===== config.mk =====
export PLATFORM = asap7
export DESIGN_NAME = vga_timing_ctrl
export DESIGN_NICKNAME = d
export VERILOG_FILES = /design/src/rtl/vga_timing_pkg.sv /design/src/rtl/vga_line_counter.sv /design/src/rtl/vga_timing_ctrl.sv
export SDC_FILE = /design/constraint.sdc
export NUM_CORES = 1
export LEC_CHECK = 0
export BUFFER_PORTS_ARGS = -buffer_cell BUFx2_ASAP7_75t_R
export CAP_MARGIN = 20
export CORE_MARGIN = 1.2
export CORE_UTILIZATION = 30
export CORNER = BC
export DETAILED_ROUTE_END_ITERATION = 7
export MAX_ROUTING_LAYER = M5
export SETUP_SLACK_MARGIN = 30.0
export SLEW_MARGIN = 20
export SYNTH_ARGS = -nofsm -noshare
export SYNTH_HDL_FRONTEND = slang
export SYNTH_HIERARCHICAL = 1
export SYNTH_MINIMUM_KEEP_SIZE = 0
export SYNTH_SLANG_ARGS = --single-unit
export TNS_END_PERCENT = 100

===== constraint.sdc =====
# times in ps, capacitances in fF
create_clock -name pixel_clock -period 420 [get_ports pixel_clock]
set_input_delay 63 -clock pixel_clock [delete_from_list [all_inputs] [get_ports pixel_clock]]
set_output_delay 63 -clock pixel_clock [all_outputs]
set_load 10 [all_outputs]

===== src/rtl/vga_timing_pkg.sv =====
// Shared VGA timing defaults, counter width and controller state encoding.
package vga_timing_pkg;

    localparam int H_ACTIVE_DEF = 640;
    localparam int H_FP_DEF     = 16;
    localparam int H_SYNC_DEF   = 96;
    localparam int H_BP_DEF     = 48;
    localparam int V_ACTIVE_DEF = 480;
    localparam int V_FP_DEF     = 10;
    localparam int V_SYNC_DEF   = 2;
    localparam int V_BP_DEF     = 33;

    localparam int H_TOTAL_DEF = H_ACTIVE_DEF + H_FP_DEF + H_SYNC_DEF + H_BP_DEF;
    localparam int V_TOTAL_DEF = V_ACTIVE_DEF + V_FP_DEF + V_SYNC_DEF + V_BP_DEF;

    localparam int CNT_W = 10;

    typedef enum logic [1:0] {
        ST_IDLE  = 2'd0,
        ST_RUN   = 2'd1,
        ST_DRAIN = 2'd2
    } vga_state_e;

endpackage


===== src/rtl/vga_line_counter.sv =====
// Wrap-around counter with synchronous clear; exposes the next value so the
// parent can register outputs decoded from it.
module vga_line_counter #(
    parameter int WIDTH = 10,
    parameter int TOTAL = 800
) (
    input  logic             pixel_clock,
    input  logic             reset,
    input  logic             clear,
    input  logic             enable,
    output logic [WIDTH-1:0] count,
    output logic [WIDTH-1:0] count_next,
    output logic             wrap
);

    localparam logic [WIDTH-1:0] LAST = WIDTH'(TOTAL - 1);

    always_comb begin
        wrap       = enable && (count == LAST);
        count_next = count;
        if (clear)
            count_next = '0;
        else if (wrap)
            count_next = '0;
        else if (enable)
            count_next = count + 1'b1;
    end

    always_ff @(posedge pixel_clock or negedge reset) begin
        if (!reset)
            count <= '0;
        else
            count <= count_next;
    end

endmodule


===== src/rtl/vga_timing_ctrl.sv =====
// VGA sync/blank generator with IDLE/RUN/DRAIN control; frames are never cut short.
// Optional 16-bit frame counter output enabled by VGA_TIMING_FRAME_CNT_EN.
module vga_timing_ctrl
    import vga_timing_pkg::*;
#(
    parameter int H_ACTIVE = H_ACTIVE_DEF,
    parameter int H_FP     = H_FP_DEF,
    parameter int H_SYNC   = H_SYNC_DEF,
    parameter int H_BP     = H_BP_DEF,
    parameter int V_ACTIVE = V_ACTIVE_DEF,
    parameter int V_FP     = V_FP_DEF,
    parameter int V_SYNC   = V_SYNC_DEF,
    parameter int V_BP     = V_BP_DEF
) (
    input  logic             pixel_clock,
    input  logic             reset,
    input  logic             run,
    output logic             h_synch,
    output logic             v_synch,
    output logic             comp_synch,
    output logic             blank,
    output logic [CNT_W-1:0] pixel_x,
    output logic [CNT_W-1:0] pixel_y,
    output logic             frame_start,
`ifdef VGA_TIMING_FRAME_CNT_EN
    output logic [15:0]      frame_count,
`endif
    output logic             busy
);

    localparam int H_TOTAL = H_ACTIVE + H_FP + H_SYNC + H_BP;
    localparam int V_TOTAL = V_ACTIVE + V_FP + V_SYNC + V_BP;

    // One extra bit so sync-end boundaries equal to 1024 still compare correctly.
    localparam logic [CNT_W:0] H_ACT_END = (CNT_W+1)'(H_ACTIVE);
    localparam logic [CNT_W:0] H_SS      = (CNT_W+1)'(H_ACTIVE + H_FP);
    localparam logic [CNT_W:0] H_SE      = (CNT_W+1)'(H_ACTIVE + H_FP + H_SYNC);
    localparam logic [CNT_W:0] V_ACT_END = (CNT_W+1)'(V_ACTIVE);
    localparam logic [CNT_W:0] V_SS      = (CNT_W+1)'(V_ACTIVE + V_FP);
    localparam logic [CNT_W:0] V_SE      = (CNT_W+1)'(V_ACTIVE + V_FP + V_SYNC);

    vga_state_e       state, state_nxt;
    logic             active;
    logic             h_wrap, v_wrap;
    logic [CNT_W-1:0] h_nxt, v_nxt;
    logic [CNT_W:0]   hx, vx;
    logic             fs_nxt, on_nxt;

    assign active = (state != ST_IDLE);

    vga_line_counter #(.WIDTH(CNT_W), .TOTAL(H_TOTAL)) u_h_cnt (
        .pixel_clock (pixel_clock),
        .reset       (reset),
        .clear       (!active),
        .enable      (active),
        .count       (pixel_x),
        .count_next  (h_nxt),
        .wrap        (h_wrap)
    );

    vga_line_counter #(.WIDTH(CNT_W), .TOTAL(V_TOTAL)) u_v_cnt (
        .pixel_clock (pixel_clock),
        .reset       (reset),
        .clear       (!active),
        .enable      (h_wrap),
        .count       (pixel_y),
        .count_next  (v_nxt),
        .wrap        (v_wrap)
    );

    // v_wrap only fires on the last pixel of the last line: the frame boundary.
    always_comb begin
        state_nxt = state;
        fs_nxt    = 1'b0;
        case (state)
            ST_IDLE: begin
                if (run) begin
                    state_nxt = ST_RUN;
                    fs_nxt    = 1'b1;
                end
            end
            ST_RUN, ST_DRAIN: begin
                if (v_wrap) begin
                    state_nxt = run ? ST_RUN : ST_IDLE;
                    fs_nxt    = run;
                end else begin
                    state_nxt = run ? ST_RUN : ST_DRAIN;
                end
            end
            default: state_nxt = ST_IDLE;
        endcase
    end

    assign on_nxt = (state_nxt != ST_IDLE);
    assign hx     = {1'b0, h_nxt};
    assign vx     = {1'b0, v_nxt};

    always_ff @(posedge pixel_clock or negedge reset) begin
        if (!reset) begin
            state       <= ST_IDLE;
            h_synch     <= 1'b1;
            v_synch     <= 1'b1;
            comp_synch  <= 1'b1;
            blank       <= 1'b1;
            frame_start <= 1'b0;
            busy        <= 1'b0;
        end else begin
            state       <= state_nxt;
            h_synch     <= !(on_nxt && hx >= H_SS && hx < H_SE);
            v_synch     <= !(on_nxt && vx >= V_SS && vx < V_SE);
            comp_synch  <= !(on_nxt && hx >= H_SS && hx < H_SE) &&
                           !(on_nxt && vx >= V_SS && vx < V_SE);
            blank       <= !on_nxt || hx >= H_ACT_END || vx >= V_ACT_END;
            frame_start <= fs_nxt;
            busy        <= on_nxt;
        end
    end

`ifdef VGA_TIMING_FRAME_CNT_EN
    always_ff @(posedge pixel_clock or negedge reset) begin
        if (!reset)
            frame_count <= '0;
        else if (fs_nxt)
            frame_count <= frame_count + 16'd1;
    end
`endif

endmodule


==> impl_metrics.toml, run 1 <==
[outcome]
outcome = "finished clean"

[grt]
grt_pass1_wl_um = 685
grt_usage = 0.0568
grt_pass1_vias = 1437
grt_max_degree = 29
globalRouteOverflowTotal = 0

[detailed_routing]
drc = 0
ant_nets = 0
m4_length_um = 23
first_pass_iters = 2
drtIter0Drc = 37
vias_per_cell = 5.61
routed-wl-m3_um = 200
avgRoutedWirePerCell_um = 1.49
vias = 1555
routed_wl_um = 413
wl_m2_um = 173

[floorplanning]
die_h_um = 11.0
ioPinCount = 29
coreArea_um2 = 71.0
die_x_um = 11.0
dieArea_um2 = 120
rows = 31
start_util = 0.309

[yosys]
synthDistinctLibCells = 31
ys_ff_latch = 28
yosysWarnings = 34
synth_seq_area_share = 0.483
netlist_instances = 158
netlist_area_um2 = 22.0
avgSynthCellArea_um2 = 0.139

[worst_setup_path]
critPathKind = "register to register"
cp_common_cell = "INVx1"
reg2reg_to = "comp_synch$_DFF_PN1_"
worstSetupStartpointType = "register"
crit_arrival_ps = 398
timing.rr.start = "state[0]$_DFF_PN0_"
path_cells = "NAND2x2 -> INVx1 -> OR3x1 -> OR4x2 -> NOR2x1 -> INVx1 -> OR5x1 -> OAI21x1 -> AND3x2 -> AND4x1 -> AND5x1 -> AO22x1 -> NAND2x1"
cp_slowest_cell = "DFFASRHQNx1"
crit_start = "state[0]$_DFF_PN0_"
rrSetupSlack_ps = 59
required_ps = 458
cp-end-kind = "register"
r2r_cells = 13
cp_max_fo = 5
slowest_delay_ps = 61

[clock_tree]
cts_num_sinks = 28
cts_tree = "done"
clk_path_buf_depth = 2
cts_resized = 0
hold_buffers = 0
htree_levels = 1
cts_setup_buffers = 0
clkLatencyLatePin_ps = 38
numCtsBuffers = 3
clk_pin_slew_ps = 34
cts_root_buffer = "BUFx2"

[power]
power_switching_uw = 71.4
switching_share = 0.397
power.leakage_nw = 13.1
clkPwrFrac = 0.279
p_comb_frac = 0.291
ir_drop_mv = 1.40
p_per_area_nw_per_um2 = 6590
internal_power_uw = 108
seq_power_share = 0.430

[timing]
finalSetupViolations = 0
finalCriticalPeriod_ps = 361
min_period_over_period = 0.859
hold_viol_final = 0
fin_setup_tns_ps = 0
fmax_mhz = 2770
final_max_slew_viol_count = 0
slew_headroom = 0.707
rsz0062_at_grt = "no"
fin_skew_ps = 3.66
worstMarginPinSlew_ps = 93.8
worst_slack_ps = 59.3

[layout]
layout.nets = 219
areaGrowthSynthToFinish_pct = 24.3
final_cells = 277
drive_above_1_share = 0.293
fillers = 368
num_antenna_cells = 0

[job]
max_cap_viol_count = 0

[placement]
numPlacedInstances = 273
place_ws_ps = 63.1
gp_congestion = 0.564
port_buffers = 28
dpl.hpwl_um = 336

[min_path]
worst_hold_path_type = "input port to asynchronous set/reset pin"
synth_stat cells, drive strengths merged:
cell,count,area share
XNOR2,8,0.060
OA21,4,0.019
AND5,1,0.0053
AND2,7,0.031
AO21,3,0.012
AO22,1,0.0060
OR3,10,0.040
OR2,3,0.013
OAI22,1,0.0066
OA211,1,0.0053
AND3,14,0.058
NAND3,1,0.0073
AND4,7,0.033
OAI21,5,0.027
INV,39,0.081
DFFASRHQN,28,0.48
OR5,6,0.032
AOI21,1,0.0053
NAND2,6,0.027
NOR2,3,0.015
TIEHI,3,0.0060
OR4,6,0.029
cell usage in the layout, fill, tap and decap left out, types with 3 or more instances in the layout:
cell	instances
INVx1	37
BUFx2	31
DFFASRHQNx1	28
TIEHIx1	28
OR3x1	10
AND3x1	10
AND4x1	7
XNOR2x2	6
OR5x1	6
AND2x2	6
NAND2x1	5
OAI21x1	5
OA21x2	4
OR4x1	4
AND3x2	4
AO21x1	3
worst max path at each step:
stage | end | slack, ps | depth (start not counted)
floorplan | comp_synch$_DFF_PN1_ | 79 | 13
global placement | comp_synch$_DFF_PN1_ | 67 | 13
detailed placement | comp_synch$_DFF_PN1_ | 63 | 13
CTS | comp_synch$_DFF_PN1_ | 60 | 13
global route | comp_synch$_DFF_PN1_ | 49 | 13
finish | comp_synch$_DFF_PN1_ | 59 | 13
power by group through the flow:
stage          registers (mW)  clock network [mW]  logic, mW
6_report               0.0773              0.0502     0.0523
5_1_grt                0.0776              0.0546     0.0545
4_1_cts                0.0772              0.0512     0.0526
3_5_place_dp           0.0794                   0     0.0524
3_3_place_gp           0.0792                   0     0.0526
2_1_floorplan          0.0788                   0     0.0425
kinds of logic (layout without fill, tap and decap cells):
logic type      count (synthesis)  in the layout  synth area share
compound gates                 16             16            0.0803
xor+xnor                        8              8            0.0598
other cells                     3             28           0.00598
simple gates                   64             64             0.290
flops                          28             28             0.483
buf+inv                        39             71            0.0810
registers in the layout, indices dropped and copies added (netlist names):
signal / flops
blank: 1
busy: 1
comp_synch: 1
frame_start: 1
h_synch: 1
state: 2
u_h_cnt/count: 10
u_v_cnt/count: 10
v_synch: 1
per-layer routing:
layer,share of wire,vias up,track usage
M7,0,-,-
M6,0,0,-
M5,0.039,0,0.0161
M4,0.056,18,0.0112
M3,0.48,74,0.0849
M2,0.42,856,0.101
M1,-,607,-
critical path: cells and delay by family (launching register included):
kind	cells	cell delay, ps
AOI/OAI and AO/OA	2	31
buffers and inverters	2	34
DFF	1	61
and+or+nand+nor	9	232
through the flow:
stage                     utilization  cell area [um^2]  hold WS, ps  total power [mW]
after floorplan                     -              23.1         37.2             0.121
after global placement          0.379              26.9         54.5             0.132
after detailed placement        0.379              26.9         54.7             0.132
after CTS                       0.385              27.3         35.2             0.181
after global routing            0.385              27.3         33.0             0.187
final                           0.385              27.3         34.3             0.180
layout make-up:
| type | count | area, um^2 | area share |
|---|---|---|---|
| inverter | 39 | 1.78 | 0.0652 |
| tie | 28 | 1.22 | 0.0449 |
| timing repair buffer | 28 | 2.04 | 0.0748 |
| tap | 62 | 1.81 | 0.0662 |
| clock buffer | 4 | 0.394 | 0.0144 |
| multi-input combinational | 88 | 9.43 | 0.346 |
| sequential | 28 | 10.6 | 0.389 |
No activity file was read; power rests on OpenSTA's default activity.
==> run 2, diff against run 1 <==
--- a/config.mk
+++ b/config.mk
@@ -7,6 +7,7 @@
 export LEC_CHECK = 0
 export BUFFER_PORTS_ARGS = -buffer_cell BUFx2_ASAP7_75t_R
 export CAP_MARGIN = 20
+export CORE_ASPECT_RATIO = 0.9
 export CORE_MARGIN = 1.2
 export CORE_UTILIZATION = 30
 export CORNER = BC
==> impl_metrics.toml, run 2 (synthesis results as in run 1) <==
[worst_setup_path]
slowest_delay_ps = 62
cp.depth = 13
cp_slowest_cell = "DFFASRHQNx1"
path_cells = "NAND2x2 -> INVx1 -> OR3x1 -> OR4x2 -> NOR2x1 -> INVx1 -> OR5x1 -> OAI21x1 -> AND3x2 -> AND4x1 -> AND5x1 -> AO22x1 -> NAND2x1"
crit_path_end = "comp_synch$_DFF_PN1_"
cp-end-kind = "register"
reg2reg_to = "comp_synch$_DFF_PN1_"
critPathKind = "register to register"
crit_start = "state[0]$_DFF_PN0_"
rrSetupSlack_ps = 57
cp_max_fo = 5
crit_arrival_ps = 402
r2r_cells = 13
crit_buf_inv = 2
cp_top_family = "simple AND/OR/NAND/NOR gates"
cp_common_cell = "INVx1"
timing.rr.start = "state[0]$_DFF_PN0_"
worstSetupStartpointType = "register"
required_ps = 459

[floorplanning]
start_util = 0.313
die_h_um = 10.5
dieArea_um2 = 120
coreArea_um2 = 70.2
ioPinCount = 29
rows = 29
die_x_um = 11.4

[power]
clkPwrFrac = 0.249
ir_drop_mv = 2.51
power_switching_uw = 74.1
p_per_area_nw_per_um2 = 6400
switching_share = 0.428
power.leakage_nw = 13.0
p_comb_frac = 0.304
seq_power_share = 0.447
internal_power_uw = 99.2
finalPower_uw = 173

[clock_tree]
cts_root_buffer = "BUFx2"
clkLatencyLatePin_ps = 40
clk_pin_slew_ps = 38
cts_tree = "done"
clk_path_buf_depth = 2
hold_buffers = 0
cts_resized = 0
cts_num_sinks = 28
cts_setup_buffers = 0
numCtsBuffers = 3
htree_levels = 1

[timing]
slew_headroom = 0.699
rsz0062_at_grt = "no"
fin_setup_tns_ps = 0
finalSetupViolations = 0
finalCriticalPeriod_ps = 363
hold_viol_final = 0
final_max_slew_viol_count = 0
fin_skew_ps = 5.11
fmax_mhz = 2750
worstMarginPinSlew_ps = 96.3
min_period_over_period = 0.864

[grt]
busiest_layer = "M2"
grt_pass1_wl_um = 682
grt_max_degree = 29
grtUsagem3 = 0.0801
grt_use_m2 = 0.103
grt_usage = 0.0563
grt_pass1_vias = 1419
grt_use_m4 = 0.0157
globalRouteOverflowTotal = 0

[layout]
areaGrowthSynthToFinish_pct = 23.3
fillers = 393
top_regs = "u_h_cnt/count: 10 flops, u_v_cnt/count: 10 flops, state: 2 flops"
final_common_cell = "INVx1"
final_cell_mix = "37 x INVx1, 31 x BUFx2, 28 x DFFASRHQNx1, 28 x TIEHIx1"
drive_above_1_share = 0.293
num_antenna_cells = 0
multi_input_area_um2 = 9.43
layout.nets = 219
ff_latch_area_um2 = 10.6

[outcome]
outcome = "finished clean"

[detailed_routing]
routed_wl_um = 429
vias = 1580
drc = 0
drtIter0Drc = 29
first_pass_iters = 4
vias_per_cell = 5.79
avgRoutedWirePerCell_um = 1.57
ant_nets = 0

[min_path]
worst_hold_path_type = "input port to asynchronous set/reset pin"

[placement]
dpl.hpwl_um = 343
port_buffers = 28
gp_congestion = 0.603

[job]
max_cap_viol_count = 0
## run 2: cell type report
class,count,area share
inverter,39,0.0657
clock buffer,3,0.00808
tie,28,0.0452
clock inverter,1,0.00269
sequential,28,0.392
multi-input combinational,88,0.348
timing repair buffer,28,0.0754
tap,58,0.0625
## run 2: routing by layer
metal	vias to the layer above	wire length (um)	part of all wire
M1	606	-	-
M2	857	188	0.44
M3	103	191	0.45
M4	14	35	0.082
M5	0	13	0.030
M6	0	0	0
M7	-	0	0
## run 2: how the worst min path moves through the flow
stage,start,end,slack (ps),depth (start not counted)
floorplan,reset,blank$_DFF_PN1_,37,0
global placement,u_h_cnt/count[7]$_DFF_PN0_,u_h_cnt/count[8]$_DFF_PN0_,54,2
detailed placement,u_v_cnt/count[9]$_DFF_PN0_,u_v_cnt/count[9]$_DFF_PN0_,54,2
CTS,run,state[0]$_DFF_PN0_,34,2
global route,run,state[0]$_DFF_PN0_,32,2
finish,reset,u_h_cnt/count[9]$_DFF_PN0_,33,1
## run 2: stage by stage
step / hold WS [ps] / cell area, um^2 / cells / util / worst slack (ps)
3_5_place_dp: 54.3 / 26.8 / 269 / 0.382 / 63.0
4_1_cts: 33.7 / 27.1 / 273 / 0.386 / 59.8
5_1_grt: 32.4 / 27.1 / 273 / 0.386 / 48.0
2_1_floorplan: 37.2 / 23.1 / 183 / - / 78.8
3_3_place_gp: 54.5 / 26.8 / 269 / 0.382 / 68.4
6_report: 32.9 / 27.1 / 273 / 0.386 / 56.9
## run 2: power groups by stage
stage | combinational, mW | clock, mW | sequential, mW
2_1_floorplan | 0.0425 | 0 | 0.0788
3_3_place_gp | 0.0528 | 0 | 0.0794
3_5_place_dp | 0.0527 | 0 | 0.0796
4_1_cts | 0.0529 | 0.0443 | 0.0775
5_1_grt | 0.0550 | 0.0462 | 0.0780
6_report | 0.0526 | 0.0432 | 0.0775
==> run 3, diff against run 2 <==
--- a/config.mk
+++ b/config.mk
@@ -13,6 +13,7 @@
 export CORNER = BC
 export DETAILED_ROUTE_END_ITERATION = 7
 export MAX_ROUTING_LAYER = M5
+export PLACE_DENSITY = 0.61
 export SETUP_SLACK_MARGIN = 30.0
 export SLEW_MARGIN = 20
 export SYNTH_ARGS = -nofsm -noshare
==> impl_metrics.toml, run 3 (synthesis results as in run 1) <==
[power]
ir_drop_mv = 1.64
power.leakage_nw = 13.0
internal_power_uw = 99.2
clkPwrFrac = 0.250
switching_share = 0.428
power_switching_uw = 74.3
seq_power_share = 0.447
p_per_area_nw_per_um2 = 6410
p_comb_frac = 0.303

[layout]
num_antenna_cells = 0
final_cell_mix = "37 x INVx1, 31 x BUFx2, 28 x DFFASRHQNx1, 28 x TIEHIx1"
fillers = 363
areaGrowthSynthToFinish_pct = 23.3
layout.nets = 219
drive_above_1_share = 0.293
final_common_cell = "INVx1"
utilization = 0.386
top_regs = "u_h_cnt/count: 10 flops, u_v_cnt/count: 10 flops, state: 2 flops"

[detailed_routing]
ant_nets = 0
drtIter0Drc = 52
vias = 1601
drc = 0
avgRoutedWirePerCell_um = 1.56
vias_per_cell = 5.86
first_pass_iters = 2
routed_wl_um = 427

[clock_tree]
cts_setup_buffers = 0
clk_path_buf_depth = 2
cts_resized = 0
htree_levels = 1
cts_num_sinks = 28
hold_buffers = 0
cts_root_buffer = "BUFx2"
numCtsBuffers = 3
cts_tree = "done"
clk_pin_slew_ps = 37
clkLatencyLatePin_ps = 39

[min_path]
hold_path_depth = 2
worst_hold_path_type = "input port to register"

[grt]
grt_usage = 0.0564
globalRouteOverflowTotal = 0
grt_pass1_vias = 1380
grt_max_degree = 29
grt_pass1_wl_um = 684

[timing]
slew_headroom = 0.690
hold_viol_final = 0
fmax_mhz = 2790
min_period_over_period = 0.853
fin_skew_ps = 4.12
rsz0062_at_grt = "no"
fin_setup_tns_ps = 0
worstMarginPinSlew_ps = 99.1
final_max_slew_viol_count = 0
finalCriticalPeriod_ps = 358
finalSetupViolations = 0

[floorplanning]
die_x_um = 11.4
die_h_um = 10.5
rows = 29
coreArea_um2 = 70.2
dieArea_um2 = 120
start_util = 0.313
ioPinCount = 29

[worst_setup_path]
required_ps = 462
critPathKind = "register to register"
crit_arrival_ps = 400
cp_max_fo = 5
r2r_cells = 13
cp-end-kind = "register"
worstSetupStartpointType = "register"

[placement]
port_buffers = 28
dpl.hpwl_um = 337
gp_congestion = 0.610

[job]
max_cap_viol_count = 0

[outcome]
outcome = "finished clean"
-- run 3: area by class of cell --
class                   count  area [um^2]  area share
clock inverters             1       0.0729     0.00269
well taps                  58         1.69      0.0625
inverters                  39         1.78      0.0657
multi-input cells          88         9.43       0.348
tie cells                  28         1.22      0.0452
flip-flops and latches     28         10.6       0.392
repair buffers             28         2.04      0.0754
clock buffers               3        0.219     0.00808
-- run 3: path summary, 6_finish.rpt --
check | startpoint | endpoint | slack (ps)
setup / recovery | state[0]$_DFF_PN0_ | comp_synch$_DFF_PN1_ | 62
hold / removal | run | state[0]$_DFF_PN0_ | 34
setup reg to reg | state[0]$_DFF_PN0_ | comp_synch$_DFF_PN1_ | 62
hold reg to reg | u_h_cnt/count[5]$_DFF_PN0_ | u_h_cnt/count[5]$_DFF_PN0_ | 53
max in group asynchronous | reset | v_synch$_DFF_PN1_ | 342
min in group asynchronous | reset | u_h_cnt/count[9]$_DFF_PN0_ | 34
-- run 3: metrics by stage --
stage	area (um^2)	hold WS, ps	instances	total power, mW	worst slack (ps)
2_1_floorplan	23.1	37.2	183	0.121	78.8
3_3_place_gp	26.8	54.5	269	0.132	68.4
3_5_place_dp	26.8	54.6	269	0.132	64.7
4_1_cts	27.1	32.8	273	0.174	63.3
5_1_grt	27.1	31.0	273	0.179	51.7
6_report	27.1	33.8	273	0.174	61.8
-- run 3: worst max-delay path, stage by stage, from the launching register on --
cell	delay [ps]
DFFASRHQNx1	62
NAND2x2	25
INVx1	16
OR3x1	30
OR4x2	34
NOR2x1	17
INVx1	17
OR5x1	40
OAI21x1	12
AND3x2	22
AND4x1	25
AND5x1	34
AO22x1	19
NAND2x1	6
-- run 3: layer usage --
| metal | track usage | routed length, um | vias up |
|---|---|---|---|
| M6 | - | 0 | 0 |
| M3 | 0.0749 | 185 | 93 |
| M4 | 0.0127 | 30 | 18 |
| M1 | - | - | 605 |
| M2 | 0.108 | 192 | 885 |
| M5 | 0.0180 | 18 | 0 |
| M7 | - | 0 | - |
-- run 3: power by group through the flow --
stage / sequential (mW) / combinational (mW) / clock, mW
CTS: 0.0774 / 0.0529 / 0.0441
detailed placement: 0.0795 / 0.0527 / 0
global route: 0.0779 / 0.0551 / 0.0462
global placement: 0.0794 / 0.0528 / 0
finish: 0.0776 / 0.0526 / 0.0433
floorplan: 0.0788 / 0.0425 / 0
